`src/rtl/sap_pkg.sv`:
```
// Shared types for the SAP-1 control unit: opcodes,
// one-hot T-states and the control word bundle.
package sap_pkg;

   localparam logic [3:0] OP_LDA = 4'h0;
   localparam logic [3:0] OP_ADD = 4'h1;
   localparam logic [3:0] OP_SUB = 4'h2;
   localparam logic [3:0] OP_OUT = 4'hE;
   localparam logic [3:0] OP_HLT = 4'hF;

   typedef enum logic [5:0] {
      T1 = 6'b000001,
      T2 = 6'b000010,
      T3 = 6'b000100,
      T4 = 6'b001000,
      T5 = 6'b010000,
      T6 = 6'b100000
   } t_state_e;

   typedef struct packed {
      logic cp;
      logic ep;
      logic lm_n;
      logic ce_n;
      logic li_n;
      logic ei_n;
      logic la_n;
      logic ea;
      logic su;
      logic eu;
      logic lb_n;
      logic lo_n;
   } control_word_t;

   localparam control_word_t CW_NOP = '{
      cp:   1'b0,
      ep:   1'b0,
      lm_n: 1'b1,
      ce_n: 1'b1,
      li_n: 1'b1,
      ei_n: 1'b1,
      la_n: 1'b1,
      ea:   1'b0,
      su:   1'b0,
      eu:   1'b0,
      lb_n: 1'b1,
      lo_n: 1'b1
   };

endpackage

```
`src/rtl/sap_controller_sequencer_if.sv`:
```
// Opcode in, control word / T-state out between the
// sequencer (master) and the SAP-1 datapath (slave).
interface sap_controller_sequencer_if #(
   parameter int OPCODE_WIDTH = 4,
   parameter int T_STATES     = 6
);
   logic [OPCODE_WIDTH-1:0] opcode;
   logic                    cp;
   logic                    ep;
   logic                    lm_n;
   logic                    ce_n;
   logic                    li_n;
   logic                    ei_n;
   logic                    la_n;
   logic                    ea;
   logic                    su;
   logic                    eu;
   logic                    lb_n;
   logic                    lo_n;
   logic                    halt;
   logic [T_STATES-1:0]     t_state;

   modport master (
      input  opcode,
      output cp, ep, lm_n, ce_n, li_n, ei_n,
      output la_n, ea, su, eu, lb_n, lo_n,
      output halt, t_state
   );

   modport slave (
      output opcode,
      input  cp, ep, lm_n, ce_n, li_n, ei_n,
      input  la_n, ea, su, eu, lb_n, lo_n,
      input  halt, t_state
   );
endinterface

```
`src/rtl/sap_ring_counter.sv`:
```
// One-hot T1..T6 ring; freeze holds the current state,
// and any non-one-hot value recovers to T1.
module sap_ring_counter
   import sap_pkg::*;
(
   input  logic     clock,
   input  logic     reset,
   input  logic     advance,
   input  logic     freeze,
   output t_state_e state
);

   t_state_e state_next;

   always_ff @(posedge clock) begin
      if (reset) state <= T1;
      else       state <= state_next;
   end

   always_comb begin
      state_next = state;
      if (advance && !freeze) begin
         case (state)
            T1:      state_next = T2;
            T2:      state_next = T3;
            T3:      state_next = T4;
            T4:      state_next = T5;
            T5:      state_next = T6;
            T6:      state_next = T1;
            default: state_next = T1;
         endcase
      end
   end

endmodule

```
`src/rtl/sap_controller_sequencer.sv`:
```
// SAP-1 control unit: ring counter, opcode decoder and
// halt latch producing the per-T-state control word.
module sap_controller_sequencer
   import sap_pkg::*;
#(
   parameter int OPCODE_WIDTH = 4,
   parameter int T_STATES     = 6
) (
   input logic                        clock,
   input logic                        reset,
   sap_controller_sequencer_if.master bus
);

   if (T_STATES != 6 || OPCODE_WIDTH != 4) begin : g_bad_params
      $error("sap_controller_sequencer: only 4/6 supported");
   end

   t_state_e      ring;
   logic [5:0]    ring_bits;
   logic          halted;
   logic          hlt_t4;
   logic [3:0]    op;
   control_word_t cw;

   assign op        = bus.opcode;
   assign ring_bits = ring;
   assign hlt_t4    = !halted && (ring == T4)
                      && (op == OP_HLT);

   sap_ring_counter u_ring (
      .clock   (clock),
      .reset   (reset),
      .advance (1'b1),
      .freeze  (halted | hlt_t4),
      .state   (ring)
   );

   always_ff @(posedge clock) begin
      if (reset)       halted <= 1'b0;
      else if (hlt_t4) halted <= 1'b1;
   end

   always_comb begin
      cw = CW_NOP;
      if (!reset && !halted) begin
         unique case (1'b1)
            ring_bits[0]: begin
               cw.ep   = 1'b1;
               cw.lm_n = 1'b0;
            end
            ring_bits[1]: cw.cp = 1'b1;
            ring_bits[2]: begin
               cw.ce_n = 1'b0;
               cw.li_n = 1'b0;
            end
            ring_bits[3]: begin
               case (op)
                  OP_LDA, OP_ADD, OP_SUB: begin
                     cw.ei_n = 1'b0;
                     cw.lm_n = 1'b0;
                  end
                  OP_OUT: begin
                     cw.ea   = 1'b1;
                     cw.lo_n = 1'b0;
                  end
                  default: ;
               endcase
            end
            ring_bits[4]: begin
               case (op)
                  OP_LDA: begin
                     cw.ce_n = 1'b0;
                     cw.la_n = 1'b0;
                  end
                  OP_ADD, OP_SUB: begin
                     cw.ce_n = 1'b0;
                     cw.lb_n = 1'b0;
                  end
                  default: ;
               endcase
            end
            ring_bits[5]: begin
               if (op == OP_ADD || op == OP_SUB) begin
                  cw.eu   = 1'b1;
                  cw.la_n = 1'b0;
                  cw.su   = (op == OP_SUB);
               end
            end
            default: ;
         endcase
      end
   end

   assign bus.cp      = cw.cp;
   assign bus.ep      = cw.ep;
   assign bus.lm_n    = cw.lm_n;
   assign bus.ce_n    = cw.ce_n;
   assign bus.li_n    = cw.li_n;
   assign bus.ei_n    = cw.ei_n;
   assign bus.la_n    = cw.la_n;
   assign bus.ea      = cw.ea;
   assign bus.su      = cw.su;
   assign bus.eu      = cw.eu;
   assign bus.lb_n    = cw.lb_n;
   assign bus.lo_n    = cw.lo_n;
   assign bus.halt    = halted & ~reset;
   assign bus.t_state = ring_bits;

endmodule

```
`src/flat_wrapper.sv`:
```
// flat-port wrapper written by rule: the top's interface ports become plain ports
module sap_controller_sequencer_flat import sap_pkg::*;
#(
   parameter int OPCODE_WIDTH = 4,
   parameter int T_STATES     = 6
)
  (clock, reset, bus_opcode, bus_cp, bus_ep, bus_lm_n, bus_ce_n, bus_li_n, bus_ei_n, bus_la_n, bus_ea, bus_su, bus_eu, bus_lb_n, bus_lo_n, bus_halt, bus_t_state);
  sap_controller_sequencer_if #(.OPCODE_WIDTH(OPCODE_WIDTH), .T_STATES(T_STATES)) bus_i ();
  input logic clock;
  input logic reset;
  input wire logic [$bits(bus_i.opcode)-1:0] bus_opcode;
  output wire logic [$bits(bus_i.cp)-1:0] bus_cp;
  output wire logic [$bits(bus_i.ep)-1:0] bus_ep;
  output wire logic [$bits(bus_i.lm_n)-1:0] bus_lm_n;
  output wire logic [$bits(bus_i.ce_n)-1:0] bus_ce_n;
  output wire logic [$bits(bus_i.li_n)-1:0] bus_li_n;
  output wire logic [$bits(bus_i.ei_n)-1:0] bus_ei_n;
  output wire logic [$bits(bus_i.la_n)-1:0] bus_la_n;
  output wire logic [$bits(bus_i.ea)-1:0] bus_ea;
  output wire logic [$bits(bus_i.su)-1:0] bus_su;
  output wire logic [$bits(bus_i.eu)-1:0] bus_eu;
  output wire logic [$bits(bus_i.lb_n)-1:0] bus_lb_n;
  output wire logic [$bits(bus_i.lo_n)-1:0] bus_lo_n;
  output wire logic [$bits(bus_i.halt)-1:0] bus_halt;
  output wire logic [$bits(bus_i.t_state)-1:0] bus_t_state;
  assign bus_i.opcode = bus_opcode;
  assign bus_cp = bus_i.cp;
  assign bus_ep = bus_i.ep;
  assign bus_lm_n = bus_i.lm_n;
  assign bus_ce_n = bus_i.ce_n;
  assign bus_li_n = bus_i.li_n;
  assign bus_ei_n = bus_i.ei_n;
  assign bus_la_n = bus_i.la_n;
  assign bus_ea = bus_i.ea;
  assign bus_su = bus_i.su;
  assign bus_eu = bus_i.eu;
  assign bus_lb_n = bus_i.lb_n;
  assign bus_lo_n = bus_i.lo_n;
  assign bus_halt = bus_i.halt;
  assign bus_t_state = bus_i.t_state;
  sap_controller_sequencer #(.OPCODE_WIDTH(OPCODE_WIDTH), .T_STATES(T_STATES)) u_core (.clock(clock), .reset(reset), .bus(bus_i));
endmodule
```
`config.mk`:
```
export PLATFORM = ihp-sg13g2
export DESIGN_NAME = sap_controller_sequencer_flat
export DESIGN_NICKNAME = d
export VERILOG_FILES = /design/src/rtl/sap_pkg.sv /design/src/rtl/sap_controller_sequencer_if.sv /design/src/rtl/sap_ring_counter.sv /design/src/rtl/sap_controller_sequencer.sv /design/src/flat_wrapper.sv
export SDC_FILE = /design/constraint.sdc
export NUM_CORES = 1
export LEC_CHECK = 0
export BUFFER_PORTS_ARGS = -buffer_cell sg13g2_buf_2
export CORE_AREA = 20 20 83 86
export DETAILED_ROUTE_END_ITERATION = 7
export DIE_AREA = 0 0 103 106
export GPL_TIMING_DRIVEN = 0
export PLACE_DENSITY_LB_ADDON = 0.3
export RECOVER_POWER = 100
export SETUP_SLACK_MARGIN = 0.15
export SYNTH_ARGS = -nofsm -noshare
export SYNTH_HDL_FRONTEND = slang
export SYNTH_SLANG_ARGS = --single-unit
```
`constraint.sdc`:
```
create_clock -name clock -period 2.1 [get_ports clock]
set_input_delay 0.525 -clock clock [delete_from_list [all_inputs] [get_ports clock]]
set_output_delay 0.525 -clock clock [all_outputs]
set_load 0.05 [all_outputs]
```
==> results of run 1 <==
-- cell type report --
type | count | area [um2] | share of cell area
Clock buffer | 3 | 27.2 | 0.0201
Multi-Input combinational cell | 60 | 582 | 0.430
Tie cell | 7 | 50.8 | 0.0375
Clock inverter | 1 | 5.44 | 0.00402
Sequential cell | 7 | 343 | 0.253
Buffer | 4 | 70.8 | 0.0523
Inverter | 7 | 39.9 | 0.0295
Timing Repair Buffer | 30 | 234 | 0.173
-- registers in the layout, indices dropped and copies added (netlist names) --
name	cells
u_core.halted	1
u_core.u_ring.state	6
-- worst max-delay path, delay by kind of cell --
family,cells,cell delay [ps]
buf+inv,4,430
simple gates,3,400
-- metal layers --
layer   share of wire  global-route usage  vias to the layer above
Metal2           0.54              0.0851                      265
Metal4          0.011                   0                        0
Metal1              -                   -                      349
Metal3           0.45              0.0481                       10
Metal5              0                   0                        -
-- power by group through the flow --
stage / sequential, mW / clock (mW) / combinational, mW
2_1_floorplan: 0.209 / 0 / 0.0441
3_3_place_gp: 0.200 / 0 / 0.0759
3_5_place_dp: 0.195 / 0 / 0.0827
4_1_cts: 0.193 / 0.0614 / 0.0830
5_1_grt: 0.193 / 0.0681 / 0.0851
6_report: 0.193 / 0.0592 / 0.0773
-- what timing repair did --
action,4_1_cts,5_1_grt
endpoints found under the hold margin,0,0
gates resized for setup,0,1
endpoints found under the setup margin,0,2
-- cells in the final DEF (no fill, tap or decap), drive strengths merged --
master / instances
a21oi: 6
and2: 2
and3: 1
and4: 1
buf: 37
dfrbpq: 7
inv: 8
mux2: 3
nand2: 8
nand2b: 2
nand3: 3
nand3b: 1
nand4: 5
nor2: 12
nor2b: 1
nor3: 4
nor4: 3
o21ai: 4
or2: 1
or4: 1
tiehi: 7
xnor2: 1
xor2: 1
-- worst max path at each step --
stage | start | end | slack (ps) | cells past startpoint
final | reset | bus_eu | 220 | 7
after detailed placement | reset | bus_eu | 190 | 7
after CTS | reset | bus_eu | 190 | 7
after floorplan | reset | bus_ea | 170 | 4
after global routing | reset | bus_eu | 100 | 7
after global placement | reset | bus_eu | 340 | 6
-- stage by stage --
stage / total power, mW / util / setup slack, ps / cell area, um2 / hold slack [ps]
after floorplan: 0.253 / - / 171 / 1110 / 377
after global placement: 0.276 / 0.351 / 337 / 1330 / 381
after detailed placement: 0.278 / 0.363 / 194 / 1370 / 359
after CTS: 0.337 / 0.372 / 193 / 1400 / 374
after global routing: 0.346 / 0.359 / 104 / 1350 / 436
final: 0.329 / 0.359 / 223 / 1350 / 384
-- kinds of logic after synthesis --
family                 after synthesis
buffers and inverters               11
AO/OA/AOI/OAI                       10
XOR/XNOR                             2
multiplexers                         3
flip-flops                           7
other                                1
AND/OR/NAND/NOR                     45
==> flow_summary.json, run 1 <==
{
  "cts.sinks": 7,
  "critPathRequiredTime_ps": 1570,
  "p_leak_nw": 152,
  "fin_crit_sh": 0.894,
  "yosys.cell_count.top_type": "nor2_1",
  "hold-path-cell-count": 2,
  "p_sw_uw": 86.6,
  "wl_metal3_mm": 1.09,
  "grt_max_degree": 9,
  "clock-root-buffer": "buf_2",
  "drc_errors": 0,
  "powerDensity_nw_per_um2": 243,
  "timing.rr.start": "u_core.u_ring.state[4]",
  "cp_cell_sequence": "buf_2, buf_2, buf_1, nor3_1, nand2_1, nor2_1, buf_2",
  "ant_nets": 0,
  "start_util": 0.280,
  "path_max_fanout": 8,
  "drt_first_iter_violations": 62,
  "synth_xor_area_frac": 0.0274,
  "ctsHoldBuffers": 0,
  "wl_metal2_mm": 1.29,
  "ys_warn_count": 1,
  "die_y_um": 106,
  "cts_buffer_depth": 2,
  "via_per_inst": 5.24,
  "status": "complete, no violations",
  "numPortBuffers": 24,
  "dieArea_um2": 10900,
  "setup_violations": 0,
  "synth-seq-cells": 7,
  "hold_viol_final": 0,
  "min-delay-start": "u_core.halted",
  "core_area_um2": 3770,
  "rsz0062_at_grt": "false",
  "worstSetupEndpointType": "output port",
  "drt_wl_total_mm": 2.40,
  "hpwl_mm": 2.01,
  "maxSlewHeadroom": 0.898,
  "h-tree-depth": 1,
  "boundaryPins": 25,
  "start_kind": "input pin",
  "synth_comb_area_leader": "simple AND/OR/NAND/NOR gates",
  "via_count": 624,
  "yosysUniqueCellTypes": 28,
  "synth_compound_area_frac": 0.0909,
  "hp-class": "reg -> reg",
  "wl_metal4_um": 26,
  "grt_pass1_wl_mm": 3.88,
  "cts_tree": "built",
  "layout.cells.non_filler": 119,
  "yosysTopAreaCell": "dfrbpq_1",
  "final_nets": 126,
  "taps": 0,
  "reg2reg_to": "u_core.u_ring.state[5]",
  "nFillCells": 272,
  "clkTransAtPathRegs_ps": 50,
  "slowest_delay_ps": 210,
  "synthCells": 79,
  "drive_gt1_frac": 0.151,
  "drv_fanout": 0,
  "num_antenna_cells": 0,
  "period_minus_slack_ps": 1880,
  "synth_mux_area_frac": 0.0532,
  "p_comb_frac": 0.235,
  "antenna_found_initial": 0,
  "first_global_vias": 632,
  "max_freq_ghz": 0.533,
  "clkPwrFrac": 0.180,
  "cp_common_cell": "buf_2",
  "crit_path_top_delay_cell": "nor3_1",
  "cts_made_buffers": 3,
  "gp_congestion": 0.571,
  "seq_power_share": 0.585,
  "min_to": "u_core.u_ring.state[0]",
  "arrival_ps": 1350,
  "synth.area.top_cells": "dfrbpq_1 32%, nor2_1 8.2%, nand2_1 5.5%, nand4_1 5.1%, a21oi_1 4.3%",
  "reg2reg_setup_slack_ps": 820,
  "cts_setup_buffers": 0,
  "power.switching_fraction": 0.263,
  "syn_area_um2": 1060,
  "syn-mean-instance-area_um2": 13.4,
  "synth_ff_type": "dfrbpq_1",
  "wl_per_cell_um": 20.2,
  "syn2layout_area_growth_pct": 28.0,
  "p_int_uw": 243,
  "grt.overflow.total": 0,
  "tightest_slew_ps": 256,
  "drv_cap": 0,
  "tns_ps": 0,
  "clock_skew_ps": 1.87,
  "clk_latency_ps": 150,
  "firstDrtPassIters": 4,
  "seq_area_frac_synth": 0.324,
  "ir_drop_v": 0.00157,
  "synthSimpleGateAreaFrac": 0.395,
  "dp.cells": 115,
  "synth_top_cell_area_share": 0.324,
  "grt_usage": 0.0319,
  "critPathKind": "in -> out",
  "slew_viol_final": 0,
  "rows": 16,
  "ys_top_cells_by_count": "12 x nor2_1, 8 x nand2_1, 7 x dfrbpq_1, 7 x inv_1",
  "reg2regPathDepth": 6,
  "die_w_um": 103
}
No activity file was read; power rests on OpenSTA's default activity.
==> run 2, diff against run 1 <==
Clock period 2.1 ns to 1.95 ns, I/O delays scaled along.
==> run 2 against run 1 <==
Cell count rose by 2.5%. Flip-flop and latch count is the same. Via count rose by 1.8%. Core utilization up 2.1 points. Register-to-register slack worse by 170 ps. Design area increased by 5.8%.
==> flow_summary.json, run 2 (synthesis results as in run 1) <==
{
  "boundaryPins": 25,
  "hold-path-cell-count": 2,
  "fin_util": 0.379,
  "via_count": 635,
  "cts_buffer_depth": 2,
  "ant_nets": 0,
  "firstDrtPassIters": 4,
  "drt_wl_total_mm": 2.47,
  "die_y_um": 106,
  "drv_cap": 0,
  "cts_made_buffers": 3,
  "setup_ws_ps": 175,
  "hpwl_mm": 2.07,
  "clock_skew_ps": 6.88,
  "timing.rr.start": "u_core.u_ring.state[4]",
  "power.switching_fraction": 0.267,
  "powerDensity_nw_per_um2": 254,
  "p_comb_frac": 0.250,
  "period_minus_slack_ps": 1770,
  "dieArea_um2": 10900,
  "reg2regPathDepth": 6,
  "start_util": 0.280,
  "critPathKind": "in -> out",
  "start_kind": "input pin",
  "clkPwrFrac": 0.179,
  "first_global_vias": 654,
  "arrival_ps": 1290,
  "syn2layout_area_growth_pct": 35.3,
  "slew_viol_final": 0,
  "final_nets": 129,
  "clock-root-buffer": "buf_2",
  "rows": 16,
  "rsz0062_at_grt": "false",
  "h-tree-depth": 1,
  "layout_commonest_cell": "buf_1",
  "reg_top3": "u_core.u_ring.state (6), u_core.halted (1)",
  "maxSlewHeadroom": 0.891,
  "setup_violations": 0,
  "gp_congestion": 0.513,
  "via_per_inst": 5.20,
  "cts.sinks": 7,
  "min_to": "u_core.u_ring.state[2]",
  "cts_tree": "built",
  "clk_latency_ps": 150,
  "num_antenna_cells": 0,
  "reg2reg_to": "u_core.u_ring.state[3]",
  "min-delay-start": "u_core.u_ring.state[2]",
  "p_int_uw": 266,
  "finalPower_uw": 363,
  "hold_viol_final": 0,
  "tns_ps": 0,
  "drt_first_iter_violations": 63,
  "seq_power_share": 0.571,
  "hold-worst-slack_ps": 304,
  "grt_usage": 0.0352,
  "tightest_slew_ps": 275,
  "core_area_um2": 3770,
  "taps": 0,
  "wl_per_cell_um": 20.2,
  "drc_errors": 0,
  "top_register": "u_core.u_ring.state",
  "clkTransAtPathRegs_ps": 50,
  "p_sw_uw": 97.0,
  "max_freq_ghz": 0.564,
  "numPortBuffers": 24,
  "path_max_fanout": 8,
  "hp-class": "reg -> reg",
  "critPathRequiredTime_ps": 1460,
  "p_leak_nw": 149,
  "worstSetupEndpointType": "output port",
  "drv_fanout": 0,
  "die_w_um": 103,
  "antenna_found_initial": 0,
  "fin_crit_sh": 0.910,
  "grt_max_degree": 9,
  "most-common-layout-cells": "21 x buf_1, 16 x buf_2, 12 x nor2_1",
  "largest_register_ffs": 6,
  "grt.overflow.total": 0,
  "status": "complete, no violations",
  "pre_cts_ws_ps": 116,
  "reg2reg_setup_slack_ps": 650,
  "ir_drop_v": 0.00149,
  "ctsHoldBuffers": 0,
  "grt_pass1_wl_mm": 4.19,
  "drive_gt1_frac": 0.189
}
[run 2: cell count changes in the layout (fill, tap and decap cells not counted)]
cell | before | now
buf_1 | 22 | 21
buf_16 | 1 | 2
buf_2 | 14 | 16
buf_4 | 0 | 1
nor3_1 | 4 | 3
nor3_2 | 0 | 1
[run 2: what timing repair did]
action / CTS / global route
setup endpoints to repair: 2 / 4
cloned: 0 / 0
gates resized for setup: 1 / 2
setup buffers: 0 / 3
pin swaps: 0 / 1
[run 2: per-layer routing]
metal   vias to the layer above  routed length (um)  global-route usage
Metal1                      355                   -                   -
Metal2                      276                1420              0.0966
Metal3                        4                1030              0.0510
Metal4                        0                  16                   0
Metal5                        -                   0                   0
[run 2: through the flow]
stage	cell area, um2	instances
after floorplan	1140	85
after global placement	1360	109
after detailed placement	1410	115
after CTS	1450	119
after global routing	1430	122
final	1430	122
[run 2: worst max-delay path, stage by stage]
cell	delay [ps]
buf_2	80
buf_16	80
buf_2	110
nor2_1	170
buf_1	130
nand2_1	50
buf_1	180
[run 2: worst max-delay path by stage]
stage               cells past startpoint          start  slack [ps]       end
floorplan                               4          reset         140    bus_ea
global placement                        6  bus_opcode[3]         300    bus_eu
detailed placement                      7          reset         120    bus_eu
CTS                                     7          reset         170    bus_ea
global route                            7          reset         100    bus_ea
finish                                  7          reset         180  bus_ce_n
[run 2: power by group through the flow]
stage          Combinational, mW  Clock, mW  Sequential [mW]
6_report                  0.0909     0.0649            0.207
5_1_grt                   0.0991     0.0765            0.208
4_1_cts                   0.0946     0.0687            0.208
3_5_place_dp              0.0937          0            0.210
3_3_place_gp              0.0862          0            0.215
2_1_floorplan             0.0507          0            0.225
[run 2: area by class of cell]
class	instances	area, um2
plain buffers	4	109
clock buffers	3	27.2
clock inverters	1	5.44
fillers	268	2340
inverters	7	39.9
multi-input cells	60	590
flip-flops and latches	7	343
tie cells	7	50.8
repair buffers	33	267
==> run 3, diff against run 2 <==
Settings changed: ABC_AREA set to 1.
==> run 3 against run 2 <==
Die area unchanged. Critical endpoint is now bus_ea. Setup slack improved by 40 ps. Flip-flop and latch count stayed put. Worst hold slack improved by 54 ps. Non-clock buffer count fell by 13. Register-to-register slack better by 130 ps. Clock power is 3.4% higher. Synthesized cell count grew 18%. Via count up 1.3%.
==> flow_summary.json, run 3 <==
{
  "tns_ps": 0,
  "first_global_vias": 651,
  "boundaryPins": 25,
  "syn_area_um2": 1050,
  "power.switching_fraction": 0.281,
  "cts_buffer_depth": 2,
  "period_minus_slack_ps": 1730,
  "cts.sinks": 7,
  "firstDrtPassIters": 3,
  "p_sw_uw": 101,
  "p_int_uw": 259,
  "seq_power_share": 0.585,
  "grt_max_degree": 8,
  "synth-seq-cells": 7,
  "fin_util": 0.342,
  "start_util": 0.278,
  "hold_viol_final": 0,
  "drt_wl_total_mm": 2.46,
  "powerDensity_nw_per_um2": 279,
  "syn2layout_area_growth_pct": 22.8,
  "grt.overflow.total": 0,
  "worstSetupEndpointType": "output port",
  "drt_first_iter_violations": 30,
  "clkPwrFrac": 0.186,
  "clock_skew_ps": 5.77,
  "maxSlewHeadroom": 0.905,
  "h-tree-depth": 1,
  "ys_warn_count": 1,
  "syn-mean-instance-area_um2": 11.3,
  "tightest_slew_ps": 237,
  "hpwl_mm": 2.11,
  "clk_latency_ps": 160,
  "antenna_found_initial": 0,
  "crit_path_top_delay_cell": "buf_1",
  "multiInputGateArea_um2": 606,
  "rows": 16,
  "cp_cell_sequence": "buf_2, nor2_2, inv_2, nor2_2, nand4_1, inv_2, buf_1",
  "clock-root-buffer": "buf_2",
  "cts_setup_buffers": 0,
  "synth_ff_type": "dfrbpq_1",
  "reg_top3": "u_core.u_ring.state (6), u_core.halted (1)",
  "slowest_delay_ps": 210,
  "nFillCells": 281,
  "cts_tree": "built",
  "ctsHoldBuffers": 0,
  "final_nets": 134,
  "drv_cap": 0,
  "cts_made_buffers": 3,
  "gp_congestion": 0.500,
  "critPathKind": "in -> out",
  "die_w_um": 103,
  "hp-class": "reg -> reg",
  "ys_top_cells_by_count": "17 x nor2_1, 16 x nand2_1, 12 x inv_1, 12 x nand3_1",
  "drv_fanout": 0,
  "yosysUniqueCellTypes": 17,
  "clkTransAtPathRegs_ps": 50,
  "ant_nets": 0,
  "drive_gt1_frac": 0.126,
  "seqCellArea_um2": 343,
  "synth_top_cell_area_share": 0.326,
  "grt_pass1_wl_mm": 3.79,
  "drc_errors": 0,
  "start_kind": "input pin",
  "arrival_ps": 1250,
  "seq_area_frac_synth": 0.326,
  "max_freq_ghz": 0.577,
  "reg2regPathDepth": 8,
  "top_register": "u_core.u_ring.state",
  "p_leak_nw": 153,
  "wl_per_cell_um": 19.3,
  "critPathRequiredTime_ps": 1460,
  "via_per_inst": 5.06,
  "core_area_um2": 3770,
  "synth.area.top_cells": "dfrbpq_1 33%, nor2_1 12%, nand2_1 11%, nand3_1 10%, nor2_2 7.3%",
  "reg2reg_setup_slack_ps": 780,
  "status": "complete, no violations",
  "ir_drop_v": 0.00134,
  "rsz0062_at_grt": "false",
  "path_max_fanout": 6,
  "largest_register_ffs": 6,
  "crit_start": "reset",
  "slew_viol_final": 0,
  "numPortBuffers": 24,
  "via_count": 643,
  "fin_crit_sh": 0.889,
  "timing.rr.start": "u_core.u_ring.state[3]",
  "num_antenna_cells": 0,
  "cts-resized-gates": 0,
  "p_comb_frac": 0.229,
  "die_y_um": 106,
  "dieArea_um2": 10900,
  "synthCells": 93,
  "taps": 0,
  "reg2reg_to": "u_core.u_ring.state[2]",
  "setup_violations": 0,
  "crit_end": "bus_ea",
  "most-common-layout-cells": "19 x nor2_1, 19 x buf_1, 18 x nand2_1",
  "yosysTopAreaCell": "dfrbpq_1",
  "yosys.cell_count.top_type": "nor2_1",
  "grt_usage": 0.0326
}
## run 3: cell types whose count changed after synthesis, moves of 3 or more
cell     previous run  this run
nand3_1             3        12
nand2_1             8        16
nor2_2              0         7
inv_1               7        12
nor2_1             12        17
nand2_2             0         3
nand4_1             5         2
nor2b_1             1         4
## run 3: power groups by stage
stage	clock, mW	sequential (mW)	combinational [mW]
after floorplan	0	0.226	0.0494
after global placement	0	0.214	0.0864
after detailed placement	0	0.214	0.0866
after CTS	0.0711	0.211	0.0868
after global routing	0.0794	0.212	0.0903
final	0.0671	0.211	0.0825
## run 3: layout make-up
| class | instances | area share |
|---|---|---|
| clock buffers | 3 | 0.0211 |
| multi-input cells | 72 | 0.470 |
| tie cells | 7 | 0.0394 |
| flip-flops and latches | 7 | 0.266 |
| repair buffers | 24 | 0.142 |
| clock inverters | 1 | 0.00422 |
| inverters | 13 | 0.0577 |
## run 3: metal layers
layer | vias up | wire length [um] | GRT usage | share of wire
Metal1 | 361 | - | - | -
Metal2 | 275 | 1180 | 0.0777 | 0.48
Metal3 | 7 | 1240 | 0.0556 | 0.51
Metal4 | 0 | 33 | 0 | 0.013
Metal5 | - | 0 | 0 | 0
## run 3: worst max-delay path, delay by kind of cell
kind / cells / cell delay [ps]
buffers and inverters: 4 / 430
and+or+nand+nor: 3 / 340
## run 3: logic make-up after synthesis
family,share of synthesized area
AOI/OAI and AO/OA,0.0656
buffers and inverters,0.0725
and+or+nand+nor,0.529
other,0.00691
DFF,0.326
## run 3: through the flow
stage                     setup WS (ps)  instances  cell area, um2  total power, mW  hold slack, ps
final                               216        127            1290            0.360             358
after global routing                102        127            1290            0.382             388
after CTS                           256        127            1350            0.369             362
after detailed placement            258        123            1320            0.301             347
after global placement              264        123            1320            0.300             336
after floorplan                   -30.0         99            1100            0.275             337
## run 3: how the worst min path moves through the flow
stage	slack [ps]	start	depth (start not counted)	end
floorplan	340	u_core.halted	2	u_core.u_ring.state[4]
global placement	340	u_core.u_ring.state[3]	2	u_core.u_ring.state[3]
detailed placement	350	u_core.u_ring.state[3]	2	u_core.u_ring.state[3]
CTS	360	u_core.u_ring.state[3]	2	u_core.u_ring.state[3]
global route	390	u_core.u_ring.state[3]	2	u_core.u_ring.state[3]
finish	360	u_core.u_ring.state[3]	2	u_core.u_ring.state[3]
